## src/rtl/pipeline_ctrl_pkg.sv

```systemverilog
// ============================================================================
// Module      : pipeline_ctrl_pkg
// Description : Shared types for the pipeline stall/flush controller.
// Revision    : 1.0 - initial release
// ============================================================================
`default_nettype none

package pipeline_ctrl_pkg;

    typedef enum logic [1:0] {
        ST_RUN      = 2'd0,
        ST_MEM_WAIT = 2'd1,
        ST_MD_BUSY  = 2'd2
    } ctrl_state_t;

    // Encoded value is the priority rank: higher value wins.
    typedef enum logic [2:0] {
        HZ_NONE     = 3'd0,
        HZ_JUMP     = 3'd1,
        HZ_LOAD_USE = 3'd2,
        HZ_BRANCH   = 3'd3,
        HZ_MULDIV   = 3'd4,
        HZ_MEM      = 3'd5
    } hazard_t;

    function automatic hazard_t pick_hazard(
        input logic mem,
        input logic muldiv,
        input logic branch,
        input logic load_use,
        input logic jump
    );
        if (mem)           return HZ_MEM;
        else if (muldiv)   return HZ_MULDIV;
        else if (branch)   return HZ_BRANCH;
        else if (load_use) return HZ_LOAD_USE;
        else if (jump)     return HZ_JUMP;
        return HZ_NONE;
    endfunction

endpackage

`default_nettype wire

```

## src/rtl/muldiv_cycle_counter.sv

```systemverilog
// ============================================================================
// Module      : muldiv_cycle_counter
// Description : Loadable down-counter with zero flag for mul/div occupancy.
// Revision    : 1.0 - initial release
// ============================================================================
`default_nettype none

module muldiv_cycle_counter #(
    parameter int WIDTH = 5
) (
    input  logic             clk,
    input  logic             reset,
    input  logic             load,
    input  logic [WIDTH-1:0] load_value,
    input  logic             dec,
    output logic             zero
);

    logic [WIDTH-1:0] count;

    always_ff @(posedge clk or posedge reset) begin
        if (reset) begin
            count <= '0;
        end else if (load) begin
            count <= load_value;
        end else if (dec && (count != '0)) begin
            count <= count - 1'b1;
        end
    end

    assign zero = (count == '0);

endmodule

`default_nettype wire

```

## src/rtl/pipeline_hazard_ctrl.sv

```systemverilog
// ============================================================================
// Module      : pipeline_hazard_ctrl
// Description : Stall/flush controller for the 5-stage pipeline (memory
//               handshake, mul/div, branch, load-use, jump).
// Revision    : 1.0 - initial release
// ============================================================================
`default_nettype none

module pipeline_hazard_ctrl
    import pipeline_ctrl_pkg::*;
#(
    parameter int MULDIV_CYCLES = 32
) (
    input  logic       clk,
    input  logic       reset,
    input  logic [4:0] ID_rs,
    input  logic [4:0] ID_rt,
    input  logic       ID_uses_rs,
    input  logic       ID_uses_rt,
    input  logic       ID_Jump,
    input  logic       ID_EX_MemRead,
    input  logic [4:0] ID_EX_WriteReg,
    input  logic       ID_EX_MulDiv,
    input  logic       EX_BranchTaken,
    input  logic       EX_MEM_MemAccess,
    input  logic       DMem_Ack,
    output logic       DMem_Req,
    output logic       MD_Start,
    output logic       PC_Stall,
    output logic       IF_ID_Stall,
    output logic       IF_ID_Flush,
    output logic       ID_EX_Stall,
    output logic       ID_EX_Flush,
    output logic       EX_MEM_Stall,
    output logic       EX_MEM_Flush,
    output logic       MEM_WB_Stall,
    output logic       MEM_WB_Flush,
    output logic       Busy
);

    localparam int               CNT_W   = $clog2(MULDIV_CYCLES);
    localparam logic [CNT_W-1:0] MD_LOAD = CNT_W'(MULDIV_CYCLES - 2);

    ctrl_state_t state;
    ctrl_state_t next_state;
    logic        mem_done;
    logic        md_zero;
    logic        load_use;
    hazard_t     hazard;

    assign load_use = ID_EX_MemRead && (ID_EX_WriteReg != 5'd0) &&
                      ((ID_uses_rs && (ID_rs == ID_EX_WriteReg)) ||
                       (ID_uses_rt && (ID_rt == ID_EX_WriteReg)));

    // mem_done masks only the access whose Ack was just seen.
    assign hazard = pick_hazard(EX_MEM_MemAccess && !mem_done, ID_EX_MulDiv,
                                EX_BranchTaken, load_use, ID_Jump);

    muldiv_cycle_counter #(
        .WIDTH (CNT_W)
    ) u_md_cnt (
        .clk        (clk),
        .reset      (reset),
        .load       (MD_Start),
        .load_value (MD_LOAD),
        .dec        (state == ST_MD_BUSY),
        .zero       (md_zero)
    );

    always_ff @(posedge clk or posedge reset) begin
        if (reset) begin
            state    <= ST_RUN;
            mem_done <= 1'b0;
        end else begin
            state    <= next_state;
            mem_done <= (state == ST_MEM_WAIT) && DMem_Ack;
        end
    end

    always_comb begin
        next_state   = state;
        DMem_Req     = 1'b0;
        MD_Start     = 1'b0;
        PC_Stall     = 1'b0;
        IF_ID_Stall  = 1'b0;
        IF_ID_Flush  = 1'b0;
        ID_EX_Stall  = 1'b0;
        ID_EX_Flush  = 1'b0;
        EX_MEM_Stall = 1'b0;
        EX_MEM_Flush = 1'b0;
        MEM_WB_Stall = 1'b0;
        MEM_WB_Flush = 1'b0;
        Busy         = 1'b0;
        if (!reset) begin
            Busy = (state != ST_RUN);
            case (state)
                ST_RUN: begin
                    case (hazard)
                        HZ_MEM: begin
                            DMem_Req     = 1'b1;
                            PC_Stall     = 1'b1;
                            IF_ID_Stall  = 1'b1;
                            ID_EX_Stall  = 1'b1;
                            EX_MEM_Stall = 1'b1;
                            MEM_WB_Flush = 1'b1;
                            next_state   = ST_MEM_WAIT;
                        end
                        HZ_MULDIV: begin
                            MD_Start     = 1'b1;
                            PC_Stall     = 1'b1;
                            IF_ID_Stall  = 1'b1;
                            ID_EX_Stall  = 1'b1;
                            EX_MEM_Flush = 1'b1;
                            next_state   = ST_MD_BUSY;
                        end
                        HZ_BRANCH: begin
                            IF_ID_Flush = 1'b1;
                            ID_EX_Flush = 1'b1;
                        end
                        HZ_LOAD_USE: begin
                            PC_Stall    = 1'b1;
                            IF_ID_Stall = 1'b1;
                            ID_EX_Flush = 1'b1;
                        end
                        HZ_JUMP: begin
                            IF_ID_Flush = 1'b1;
                        end
                        default: ;
                    endcase
                end
                ST_MEM_WAIT: begin
                    if (DMem_Ack) begin
                        next_state = ST_RUN;
                    end else begin
                        PC_Stall     = 1'b1;
                        IF_ID_Stall  = 1'b1;
                        ID_EX_Stall  = 1'b1;
                        EX_MEM_Stall = 1'b1;
                        MEM_WB_Flush = 1'b1;
                    end
                end
                ST_MD_BUSY: begin
                    if (md_zero) begin
                        next_state = ST_RUN;
                    end else begin
                        PC_Stall     = 1'b1;
                        IF_ID_Stall  = 1'b1;
                        ID_EX_Stall  = 1'b1;
                        EX_MEM_Flush = 1'b1;
                    end
                end
                default: next_state = ST_RUN;
            endcase
        end
    end

endmodule

`default_nettype wire

```

## config.mk

```make
export PLATFORM = ihp-sg13g2
export DESIGN_NAME = pipeline_hazard_ctrl
export DESIGN_NICKNAME = d
export VERILOG_FILES = /design/src/rtl/pipeline_ctrl_pkg.sv /design/src/rtl/muldiv_cycle_counter.sv /design/src/rtl/pipeline_hazard_ctrl.sv
export SDC_FILE = /design/constraint.sdc
export NUM_CORES = 1
export LEC_CHECK = 0
export BUFFER_PORTS_ARGS = -buffer_cell sg13g2_buf_2
export CORE_AREA = 17 17 80 83
export CTS_CLUSTER_SIZE = 5
export DETAILED_ROUTE_END_ITERATION = 10
export DIE_AREA = 0 0 97 100
export PLACE_DENSITY = 0.62
export SLEW_MARGIN = 20
export SYNTH_ARGS = -nofsm -noshare
export SYNTH_HDL_FRONTEND = slang
export SYNTH_SLANG_ARGS = --single-unit
```

## constraint.sdc

```tcl
create_clock -name clk -period 2.3 [get_ports clk]
set_input_delay 0.23 -clock clk [delete_from_list [all_inputs] [get_ports clk]]
set_output_delay 0.23 -clock clk [all_outputs]
set_load 0.01 [all_outputs]
```

# --- Yosys cells after proc, flatten, opt, wreduce, memory -nomap -nowiden ---
# Cells that the tools add are included.
op_classes:
  reduce_logical: 20
  add_sub_neg: 1
  eq_ne: 12
  mux: 42
  bitwise_logic: 1
ops:
  columns: ["cell", "n"]
  rows:
  - ["$mux 1", 26]
  - ["$mux 3", 6]
  - ["$eq 5x5->1", 2]
  - ["$mux 5", 2]
  - ["$reduce_bool 5->1", 2]
  - ["$logic_and 1x1->1", 7]
  - ["$eq 3x2->1 const B", 2]
  - ["$eq 3x3->1 const B", 2]
  - ["$pmux 1 s3", 2]
  - ["$pmux 2 s3", 1]
  - ["$reduce_or 2->1", 3]
  - ["$logic_not 5->1", 1]
  - ["$sub 5x1->5 const B", 1]
  - ["$mux 2", 2]
  - ["$ne 2x2->1 const B", 2]
  - ["$pmux 1 s2", 2]
  - ["$pmux 2 s2", 1]
  - ["$reduce_and 4->1", 1]
  - ["$reduce_bool 2->1", 2]
  - ["$eq 3x1->1 const B", 1]
  - ["$ne 3x1->1 const B", 1]
  - ["$reduce_or 3->1", 1]
  - ["$eq 2x1->1 const B", 1]
  - ["$eq 2x2->1 const B", 1]
  - ["other kinds (4)", 4]
totals:
  register_bits: 8
  output_inout_bits: 12

# --- Depth between registers and ports, before layout ---
# Gate-level depths: netlist of the first run.
logic_depth:
  depth_word: 14
  depth_mapped: 7

# --- By module ---
# A second synthesis of the first run with hierarchy kept.
hier_totals:
  cells_unflattened: 94
  hier_area_um2: 1262.7
by_module_without_submodules:
  columns: ["module", "area_per_inst_um2", "seq_area_each_um2", "cells_each", "instances"]
  rows:
  - ["pipeline_hazard_ctrl", 718.5, 147.0, 57, 1]
  - ["muldiv_cycle_counter", 544.3, 244.9, 37, 1]

# --- Worst setup path after synthesis of the first run ---
# Ideal clock, no wire load.
synth_timing:
  path_kind: "input to output"
  start: "input port ID_EX_WriteReg[0]"
  end: "output port PC_Stall"
  cell_stages: 6
  required_ps: 2070
  arrival_ps: 939
  path_buffers: 1
  slack_ps: 1131
  cell_sequence: "xor2_1 > nor4_1 > a22oi_1 > nor4_1 > or2_1 > buf_1"
synth_via:
  elab_chain_len: 14
  word_cells_on_any_way: 24
synth_lines:
  columns: ["element", "line", "text"]
  rows:
  - ["start: declaration", "pipeline_hazard_ctrl.sv:22", "input logic [4:0] ID_EX_WriteReg,"]
  - ["$eq 5x5->1, on equally long branches", "pipeline_hazard_ctrl.sv:52, pipeline_hazard_ctrl.sv:53", null]
  - ["$logic_and 1x1->1, on equally long branches", "pipeline_hazard_ctrl.sv:52, pipeline_hazard_ctrl.sv:53", null]
  - ["$logic_or 1x1->1", "pipeline_hazard_ctrl.sv:52", "((ID_uses_rs && (ID_rs == ID_EX_WriteReg)) ||"]
  - ["$logic_and 1x1->1 (*)", "pipeline_hazard_ctrl.sv:51", "assign load_use = ID_EX_MemRead && (ID_EX_WriteReg != 5'd0) &&"]
  - ["$mux 3 / $mux 1 (equally long branches)", "pipeline_ctrl_pkg.sv:36", "else if (load_use) return HZ_LOAD_USE;"]
  - ["$mux 3 / $mux 1 (equally long branches)", "pipeline_ctrl_pkg.sv:35", "else if (branch) return HZ_BRANCH;"]
  - ["$mux 3 / $mux 1 (equally long branches)", "pipeline_ctrl_pkg.sv:34", "else if (muldiv) return HZ_MULDIV;"]
  - ["$mux 3 / $mux 1 (equally long branches)", "pipeline_ctrl_pkg.sv:33", "if (mem) return HZ_MEM;"]
  - ["$mux 3 (*)", "pipeline_ctrl_pkg.sv:38", "return HZ_NONE;"]
  - ["$eq 3x3->1 / $eq 3x2->1 (equally long branches)", null, null]
  - ["$reduce_or 3->1 (no line) (*)", null, null]
  - ["$mux 1 (*)", null, null]
  - ["$pmux 1 s3 (*)", null, null]
  - ["$mux 1 (*)", null, null]
  - ["end: declaration", "pipeline_hazard_ctrl.sv:29", "output logic PC_Stall,"]
# Mark *: on every way between the ends. The rest lies on a longest branch, timed or not.

# --- Worst setup path after layout of the first run ---
layout_timing:
  start: "register u_md_cnt.count[0]"
  end: "output port IF_ID_Stall"
layout_via:
  elab_chain_len: 4
layout_lines:
  columns: ["element", "line", "text"]
  rows:
  - ["start: declaration", "muldiv_cycle_counter.sv:19", "logic [WIDTH-1:0] count;"]
  - ["start signal: assignment", "muldiv_cycle_counter.sv:25", "count <= load_value;"]
  - ["start signal: assignment", "muldiv_cycle_counter.sv:27", "count <= count - 1'b1;"]
  - ["$logic_not 5->1", "muldiv_cycle_counter.sv:31", "assign zero = (count == '0);"]
  - ["$mux 1", "pipeline_hazard_ctrl.sv:143", "if (md_zero) begin"]
  - ["$pmux 1 s3", "pipeline_hazard_ctrl.sv:96", "case (state)"]
  - ["$mux 1", "pipeline_hazard_ctrl.sv:94", "if (!reset) begin"]
  - ["end: declaration", "pipeline_hazard_ctrl.sv:30", "output logic IF_ID_Stall,"]
# Every way passes these cells.

==> impl_metrics.env, run 1 <==
export IMPL_wl_per_cell_um=23.98
export IMPL_ys_types=31
export IMPL_p_leak_nw=147.0
export IMPL_cp_max_fo=5
export IMPL_cts_tree="done"
export IMPL_clk_pin_slew_worst_paths_ns=0.05
export IMPL_fin_setup_tns_ns=0
export IMPL_worstSetupEndpointType="output port"
export IMPL_grt_max_degree=9
export IMPL_io_buffers=35
export IMPL_vias_per_cell=5.583
export IMPL_rsz0062_at_grt="false"
export IMPL_diodes=0
export IMPL_track_usage_pct=4.647
export IMPL_cts_buffers=3
export IMPL_grt_overflow=0
export IMPL_drive_gt1_share_pct=38.33
export IMPL_cts_setup_buffers=0
export IMPL_p_per_area_nw_per_um2=395.8
export IMPL_route_metal3_wl_um=1436
export IMPL_grt_pass1_wl_um=4759
export IMPL_synth_area_um2=1190
export IMPL_route_detailed_drc=0
export IMPL_setup_violations_final=0
export IMPL_antenna_found_initial=0
export IMPL_std_cell_rows=16
export IMPL_num_io_pins=37
export IMPL_taps=0
export IMPL_hold_buffers=0
export IMPL_synth_area_per_cell_um2=14.17
export IMPL_start_util_pct=31.54
export IMPL_clock_skew_ns=0.004041
export IMPL_first_pass_iters=4
export IMPL_ys_seq_elements=8
export IMPL_ant_nets=0
export IMPL_peakVddDrop_mv=3.044
export IMPL_design_core_area_um2=3774
export IMPL_cts_sinks=8
export IMPL_cts_root_buf="buf_2"
export IMPL_die_area_um2=9700
export IMPL_worst_pin_slew_ns=0.2529
export IMPL_syn2layout_area_growth_pct=27.13
export IMPL_fin_crit_ns=1.400
export IMPL_drv_slew=0
export IMPL_wl_metal2_um=1393
export IMPL_holdWs_ns=0.2591
export IMPL_worst_setup_path_start_kind="register"
export IMPL_final_hold_violation_count=0
export IMPL_syn_nets=109
export IMPL_drt_initial_drc_count=36
export IMPL_synth_top_cells_by_area="dfrbpq_1 33%, xor2_1 11%, o21ai_1 6.1%, nor2_1 3.7%, inv_1 3.2%"
export IMPL_fill_cells=255
export IMPL_yosysWarnings=1
export IMPL_synth_top_area_share_pct=32.93
export IMPL_hp_class="input port to register"
export IMPL_dieHeight_um=100
export IMPL_die_width_um=97
export IMPL_cts_resized=0
export IMPL_dp_hpwl_um=2466
export IMPL_final_nets=147
export IMPL_max_cap_violations=0
export IMPL_final_cell_mix="38 x buf_2, 9 x xor2_1, 8 x o21ai_1, 8 x dfrbpq_1, 7 x inv_1"
export IMPL_routed_wl_um=2878
export IMPL_cts_htree_levels=1
export IMPL_clkLatencyLatePin_ns=0.15
export IMPL_dr_total_vias=670
export IMPL_status="finished clean"
export IMPL_required_ns=2.07
export IMPL_clk_path_buf_depth=2
export IMPL_postSynthCellCount=84
export IMPL_grt_pass1_vias=756
export IMPL_crit_type="register to output port"
export IMPL_drv_fanout=0
export IMPL_globalplace_congestion=0.5751
export IMPL_crit_arrival_ns=1.17
export IMPL_fmax_ghz=0.7141
export IMPL_route_metal4_wl_um=48
export IMPL_mostFrequentLayoutCell="buf_2"
export IMPL_synth_top_area_cell="dfrbpq_1"
export IMPL_post_route_period_util_pct=60.89
export IMPL_slew_headroom_pct=89.92
export IMPL_seq_area_frac_synth_pct=32.93
synthesized netlist by cell type:
master and n:
a21o_1 2, a21o_2 1, a21oi_1 2, a21oi_2 1, a22oi_1 2, and2_1 3
and3_1 1, buf_1 3, buf_4 1, dfrbpq_1 8, inv_1 7, mux2_1 2
nand2_1 4, nand2_2 1, nand2b_1 1, nand2b_2 1, nand3_1 2, nor2_1 6
nor2b_1 2, nor3_1 4, nor3_2 1, nor4_1 3, nor4_2 1, o21ai_1 8
or2_1 2, or3_2 1, or4_1 1, or4_2 1, tielo 1, xnor2_1 2
xor2_1 9
state kept, by name, summed over array words and instances (netlist names):
signal          flops
mem_done            1
u_md_cnt.count      5
state               2
report_power, final:
part	internal, mW	switching (mW)
clock	0.0258	0.0290
sequential	0.271	0.0424
combinational	0.119	0.112
layout make-up:
type / count / area (um^2) / area share (%)
clock buffers: 3 / 27.22 / 1.799
inverters: 7 / 38.10 / 2.518
multi-input cells: 64 / 716.7 / 47.36
flip-flops and latches: 8 / 391.9 / 25.90
tie cells: 1 / 7.258 / 0.4796
repair buffers: 37 / 332.0 / 21.94
cell families (layout without fill, tap and decap cells):
family,after synthesis,count (layout),share of synthesized area [%]
simple gates,35,35,29.73
other cells,1,1,0.6098
buf+inv,11,47,6.250
xor+xnor,11,11,13.42
compound gates,16,16,14.02
flops,8,8,32.93
mux,2,2,3.049
metrics by stage:
| stage | instance area [um^2] | instances | total power [mW] | utilization, % | setup WS, ns |
|---|---|---|---|---|---|
| after global placement | 1486 | 117 | 0.5386 | 39.38 | 1.010 |
| after detailed placement | 1486 | 117 | 0.5460 | 39.38 | 0.9961 |
| after CTS | 1513 | 120 | 0.6044 | 40.10 | 0.8931 |
| final | 1513 | 120 | 0.5990 | 40.10 | 0.8996 |
| after floorplan | 1190 | 84 | 0.4714 | - | 1.131 |
| after global routing | 1513 | 120 | 0.6452 | 40.10 | 0.7823 |
worst max-delay path, stage by stage (launching register included):
cell	delay, ns
dfrbpq_1	0.22
or2_1	0.14
nor4_2	0.21
a21o_2	0.18
a21oi_2	0.06
or2_1	0.12
buf_2	0.09
per-layer routing:
layer	part of all wire [%]	global-route usage, %	vias to the layer above
Metal3	50	7.672	12
Metal5	0	0	-
Metal2	48	11.45	298
Metal1	-	-	360
Metal4	1.7	0	0
worst paths after layout:
kind	from	endpoint	slack, ns	cells after the start
max in group asynchronous	reset	u_md_cnt.count[3]$_DFFE_PP0P_	1.68	3
max	u_md_cnt.count[0]$_DFFE_PP0P_	IF_ID_Stall	0.90	6
min reg2reg	u_md_cnt.count[4]$_DFFE_PP0P_	u_md_cnt.count[4]$_DFFE_PP0P_	0.33	2
min	DMem_Ack	mem_done$_DFF_PP0_	0.26	2
min in group asynchronous	reset	mem_done$_DFF_PP0_	0.40	2
max reg2reg	state[1]$_DFFE_PP0P_	state[1]$_DFFE_PP0P_	1.25	5
No activity file was read; power rests on OpenSTA's default activity.
==> inputs of run 2 (changes only) <==
==> constraint.sdc (replaced) <==
create_clock -name clk -period 1.4 [get_ports clk]
set_input_delay 0.14 -clock clk [delete_from_list [all_inputs] [get_ports clk]]
set_output_delay 0.14 -clock clk [all_outputs]
set_load 0.01 [all_outputs]
==> run 2 against run 1 <==
Compared with the run above: critical path depth grew 1; total power grew 63%; clock power grew 65%; clock skew shrank 0.0033 ns; combinational power grew 60%; sequential share of layout area shrank 0.12 points; register-to-register slack lost 0.88 ns; flip-flop and latch count is the same; utilization grew 0.19 points; global-route usage shrank 0.16 points; worst setup slack lost 0.71 ns; routed wire length shrank 1.1%; critical path type unchanged; largest cell class unchanged; highest routed layer unchanged.
==> impl_metrics.env, run 2 (synthesized netlist as in run 1, its figures left out) <==
export IMPL_status="finished clean"
export IMPL_fin_setup_tns_ns=0
export IMPL_die_width_um=97
export IMPL_cts_htree_levels=1
export IMPL_reg_top3="u_md_cnt.count: 5 flops, state: 2 flops, mem_done: 1 flops"
export IMPL_cp_max_fo=5
export IMPL_diodes=0
export IMPL_dp_hpwl_um=2450
export IMPL_cts_sinks=8
export IMPL_routed_wl_um=2845
export IMPL_cts_resized=0
export IMPL_rsz0062_at_grt="false"
export IMPL_fmax_ghz=0.8254
export IMPL_p_per_area_nw_per_um2=643.5
export IMPL_clkLatencyLatePin_ns=0.15
export IMPL_worst_pin_slew_ns=0.1943
export IMPL_design_core_area_um2=3774
export IMPL_wl_per_cell_um=23.51
export IMPL_crit_type="register to output port"
export IMPL_peakVddDrop_mv=5.272
export IMPL_vias_per_cell=5.397
export IMPL_final_hold_violation_count=0
export IMPL_cts_buffers=3
export IMPL_hold_depth=2
export IMPL_final_cell_mix="38 x buf_2, 9 x xor2_1, 8 x o21ai_1, 8 x dfrbpq_1, 7 x inv_1"
export IMPL_drv_fanout=0
export IMPL_grt_overflow=0
export IMPL_fin_crit_ns=1.212
export IMPL_dr_total_vias=653
export IMPL_route_detailed_drc=0
export IMPL_hold_buffers=0
export IMPL_worst_setup_path_start_kind="register"
export IMPL_largest_reg_flops=5
export IMPL_cts_setup_buffers=0
export IMPL_drt_initial_drc_count=33
export IMPL_dieHeight_um=100
export IMPL_ant_nets=0
export IMPL_hp_class="input port to register"
export IMPL_start_util_pct=31.54
export IMPL_final_nets=148
export IMPL_die_area_um2=9700
export IMPL_clk_path_buf_depth=2
export IMPL_worstSetupEndpointType="output port"
export IMPL_slew_headroom_pct=92.25
export IMPL_post_route_period_util_pct=86.54
export IMPL_std_cell_rows=16
export IMPL_grt_pass1_vias=721
export IMPL_crit_arrival_ns=1.07
export IMPL_required_ns=1.26
export IMPL_first_pass_iters=4
export IMPL_clk_pin_slew_worst_paths_ns=0.05
export IMPL_drv_slew=0
export IMPL_track_usage_pct=4.491
export IMPL_io_buffers=35
export IMPL_final_core_util_pct=40.29
export IMPL_cts_tree="done"
export IMPL_max_cap_violations=0
export IMPL_r2r_cells=6
export IMPL_drive_gt1_share_pct=38.02
export IMPL_num_io_pins=37
export IMPL_antenna_found_initial=0
export IMPL_grt_pass1_wl_um=4550
export IMPL_cts_root_buf="buf_2"
export IMPL_top_register="u_md_cnt.count"
export IMPL_p_leak_nw=147.5
export IMPL_mostFrequentLayoutCell="buf_2"
export IMPL_taps=0
export IMPL_clock_skew_ns=0.0007775
export IMPL_globalplace_congestion=0.5753
export IMPL_setup_violations_final=0
export IMPL_syn2layout_area_growth_pct=27.74
export IMPL_grt_max_degree=9
export IMPL_fill_cells=245
[run 2: changes by cell type in the layout (fill, tap and decap cells not counted)]
cell and delta:
buf_1 +1
[run 2: through the flow]
step	std cells	instance area, um^2	worst slack [ns]	total power, mW	hold slack, ns
after detailed placement	118	1493	0.2687	0.8976	0.3095
after CTS	121	1520	0.1834	0.9891	0.1667
after floorplan	84	1190	0.3395	0.7745	0.2389
final	121	1520	0.1885	0.9784	0.1692
after global routing	121	1520	0.06817	1.055	0.1612
after global placement	118	1493	0.2877	0.8855	0.3074
[run 2: final timing paths]
| path | from | endpoint | slack [ns] |
|---|---|---|---|
| max in group asynchronous | reset | u_md_cnt.count[4]$_DFFE_PP0P_ | 0.86 |
| hold / removal | DMem_Ack | mem_done$_DFF_PP0_ | 0.17 |
| min in group asynchronous | reset | mem_done$_DFF_PP0_ | 0.34 |
| setup / recovery | u_md_cnt.count[0]$_DFFE_PP0P_ | EX_MEM_Flush | 0.19 |
| hold reg to reg | u_md_cnt.count[4]$_DFFE_PP0P_ | u_md_cnt.count[4]$_DFFE_PP0P_ | 0.32 |
| setup reg to reg | u_md_cnt.count[0]$_DFFE_PP0P_ | u_md_cnt.count[2]$_DFFE_PP0P_ | 0.37 |
[run 2: area by class of cell]
type                    instances  area [um^2]  area share [%]
multi-input cells              64        716.7           47.14
flip-flops and latches          8        391.9           25.78
repair buffers                 38        339.3           22.32
inverters                       7        38.10           2.506
clock buffers                   3        27.22           1.790
tie cells                       1        7.258          0.4773
[run 2: report_power, final]
group          switching, mW  internal (mW)
logic                  0.175          0.195
clock network         0.0481         0.0424
registers             0.0725          0.445
total                  0.296          0.682
[run 2: critical path, stage by stage (launching register included)]
cell      delay, ns
dfrbpq_1       0.21
or2_1          0.13
nor4_2         0.15
buf_1          0.15
inv_1          0.04
a22oi_1        0.09
nor3_1         0.06
buf_2          0.09
[run 2: routing by layer]
layer / share of wire [%] / wire (um) / global-route usage (%) / vias up
Metal1: - / - / - / 364
Metal3: 50 / 1414 / 7.330 / 4
Metal5: 0 / 0 / 0 / -
Metal4: 0.42 / 12 / 0 / 0
Metal2: 50 / 1418 / 11.19 / 285
==> inputs of run 3 (changes only) <==
--- a/config.mk
+++ b/config.mk
@@ -5,12 +5,13 @@
 export SDC_FILE = /design/constraint.sdc
 export NUM_CORES = 1
 export LEC_CHECK = 0
+export ABC_AREA = 1
 export BUFFER_PORTS_ARGS = -buffer_cell sg13g2_buf_2
 export CORE_AREA = 17 17 80 83
 export CTS_CLUSTER_SIZE = 5
 export DETAILED_ROUTE_END_ITERATION = 10
 export DIE_AREA = 0 0 97 100
-export PLACE_DENSITY = 0.62
+export PLACE_DENSITY = 0.63
 export SLEW_MARGIN = 20
 export SYNTH_ARGS = -nofsm -noshare
 export SYNTH_HDL_FRONTEND = slang
==> run 3 against run 2 <==
Compared with the run above: final area grew 0.48%; clock skew rose by 0.0015 ns; sequential share of layout area fell by 0.12 points; area after synthesis grew 0.61%; register-to-register slack improved by 0.08 ns; routed wire length shrank 1.2%; largest power group unchanged; combinational power is 3% lower; cell count up 14%; die area unchanged; first-iteration DRC count fell by 12%; flip-flop and latch count stayed put; synthesized cell count is 21% higher.
==> impl_metrics.env, run 3 <==
export IMPL_status="finished clean"
export IMPL_fin_crit_ns=1.205
export IMPL_required_ns=1.26
export IMPL_cp_max_fo=3
export IMPL_crit_type="register to output port"
export IMPL_cts_setup_buffers=0
export IMPL_num_io_pins=37
export IMPL_hold_depth=2
export IMPL_diodes=0
export IMPL_clock_skew_ns=0.002253
export IMPL_synth_area_per_cell_um2=11.74
export IMPL_io_buffers=35
export IMPL_postSynthCellCount=102
export IMPL_peakVddDrop_mv=8.220
export IMPL_cts_tree="done"
export IMPL_track_usage_pct=4.268
export IMPL_synthTopCellsByCount="19 x nand2_1, 16 x inv_1, 9 x nor2_1"
export IMPL_seq_area_frac_synth_pct=32.73
export IMPL_yosysWarnings=1
export IMPL_die_width_um=97
export IMPL_setup_violations_final=0
export IMPL_fin_area_um2=1528
export IMPL_cts_sinks=8
export IMPL_drv_fanout=0
export IMPL_slowest_stage="dfrbpq_1"
export IMPL_crit_start="u_md_cnt.count[0]$_DFFE_PP0P_"
export IMPL_post_route_period_util_pct=86.06
export IMPL_syn_nets=127
export IMPL_hp_class="input port to register"
export IMPL_final_cell_mix="38 x buf_2, 19 x nand2_1, 16 x inv_1"
export IMPL_drive_gt1_share_pct=33.33
export IMPL_fin_setup_tns_ns=0
export IMPL_vias_per_cell=4.986
export IMPL_worst_pin_slew_ns=0.2296
export IMPL_route_detailed_drc=0
export IMPL_cts_root_buf="buf_2"
export IMPL_dieHeight_um=100
export IMPL_grt_max_degree=9
export IMPL_ys_flop_type="dfrbpq_1"
export IMPL_dp_hpwl_um=2427
export IMPL_holdWs_ns=0.1481
export IMPL_p_per_area_nw_per_um2=597.8
export IMPL_globalplace_congestion=0.4892
export IMPL_reg2reg_slack_ns=0.45
export IMPL_final_nets=165
export IMPL_route_metal3_wl_um=1062
export IMPL_route_metal4_wl_um=11
export IMPL_top_register="u_md_cnt.count"
export IMPL_synth_top_area_share_pct=32.73
export IMPL_design_core_area_um2=3774
export IMPL_final_hold_violation_count=0
export IMPL_start_util_pct=31.73
export IMPL_rsz0062_at_grt="false"
export IMPL_crit_end="IF_ID_Stall"
export IMPL_crit_arrival_ns=1.06
export IMPL_worstSetupEndpointType="output port"
export IMPL_grt_overflow=0
export IMPL_cts_buffers=3
export IMPL_yosysMostFrequentCell="nand2_1"
export IMPL_dr_total_vias=688
export IMPL_fmax_ghz=0.8300
export IMPL_drv_slew=0
export IMPL_synth_top_area_cell="dfrbpq_1"
export IMPL_reg2reg_from="state[0]$_DFFE_PP0P_"
export IMPL_max_cap_violations=0
export IMPL_clk_pin_slew_worst_paths_ns=0.05
export IMPL_ant_nets=0
export IMPL_grt_pass1_vias=703
export IMPL_clk_path_buf_depth=2
export IMPL_ys_types=23
export IMPL_r2r_end="u_md_cnt.count[0]$_DFFE_PP0P_"
export IMPL_p_leak_nw=145.4
export IMPL_wl_metal2_um=1729
export IMPL_slew_headroom_pct=90.84
export IMPL_r2r_cells=8
export IMPL_synth_area_um2=1198
export IMPL_worst_setup_path_start_kind="register"
export IMPL_ys_seq_elements=8
export IMPL_clkLatencyLatePin_ns=0.16
export IMPL_cpMostUsedCell="nand2_1"
export IMPL_reg_top3="u_md_cnt.count: 5 flops, state: 2 flops, mem_done: 1 flops"
export IMPL_cts_resized=0
export IMPL_std_cell_rows=16
export IMPL_routed_wl_um=2810
export IMPL_largest_reg_flops=5
export IMPL_hold_buffers=0
export IMPL_cp_cell_sequence="nor3_2 -> nand2b_2 -> o21ai_1 -> nand2_1 -> a22oi_1 -> nand2_1 -> buf_2"
export IMPL_die_area_um2=9700
export IMPL_taps=0
export IMPL_syn2layout_area_growth_pct=27.58
export IMPL_drt_initial_drc_count=29
export IMPL_grt_pass1_wl_um=4312
export IMPL_max_stage_delay_ns=0.20
export IMPL_antenna_found_initial=0
export IMPL_cts_htree_levels=1
export IMPL_synth_top_cells_by_area="dfrbpq_1 33%, nand2_1 12%, inv_1 7.3%, xor2_1 7.3%, nor2_1 5.5%"
export IMPL_first_pass_iters=4
export IMPL_wl_per_cell_um=20.36
export IMPL_dpl_instance_area_um2=1501
export IMPL_mostFrequentLayoutCell="buf_2"
-- run 3: cell count changes in the layout (fill, tap and decap cells not counted), moves of 4 or more --
cell,previous run,this run
nor3_1,4,0
nand2_1,4,19
inv_1,7,16
a21oi_1,2,7
-- run 3: cells by family after synthesis --
group,synth area share [%]
simple gates,36.21
compound gates,12.88
xor+xnor,7.273
buf+inv,10.30
flops,32.73
other cells,0.6061
-- run 3: worst max-delay path: cells and delay by family (launching register included) --
kind                   cells  cell delay [ns]
DFF                        1             0.20
and+or+nand+nor            4             0.34
AOI/OAI and AO/OA          2             0.27
buffers and inverters      1             0.10
-- run 3: layout make-up --
cell class	instances	area (um^2)
Fill cell	257	2246
Multi-Input combinational cell	72	675.0
Sequential cell	8	391.9
Timing Repair Buffer	36	324.8
Inverter	18	101.6
Clock buffer	3	27.22
Tie cell	1	7.258
-- run 3: how the worst min path moves through the flow --
stage,from,endpoint
finish,DMem_Ack,mem_done$_DFF_PP0_
global route,DMem_Ack,mem_done$_DFF_PP0_
CTS,DMem_Ack,mem_done$_DFF_PP0_
detailed placement,u_md_cnt.count[3]$_DFFE_PP0P_,u_md_cnt.count[3]$_DFFE_PP0P_
global placement,u_md_cnt.count[3]$_DFFE_PP0P_,u_md_cnt.count[3]$_DFFE_PP0P_
floorplan,DMem_Ack,mem_done$_DFF_PP0_
-- run 3: metrics by stage --
| stage | worst slack [ns] | power (mW) | cells | utilization (%) |
|---|---|---|---|---|
| floorplan | 0.4059 | 0.6878 | 102 | - |
| global placement | 0.3875 | 0.8236 | 135 | 39.76 |
| detailed placement | 0.3772 | 0.8283 | 135 | 39.76 |
| CTS | 0.1853 | 0.9246 | 138 | 40.48 |
| global route | 0.02812 | 0.9898 | 138 | 40.48 |
| finish | 0.1952 | 0.9133 | 138 | 40.48 |
-- run 3: layer usage --
layer   track usage, %  share of wire (%)  up-vias
Metal3           6.343                 38        4
Metal2           11.51                 62      290
Metal1               -                  -      392
Metal4               0               0.39        2
Metal5               0               0.25        -
-- run 3: power breakdown --
part	total (mW)	switching (mW)	internal [mW]
registers	0.461	0.0459	0.415
logic	0.358	0.197	0.161
clock network	0.0941	0.0515	0.0424
total	0.913	0.295	0.619
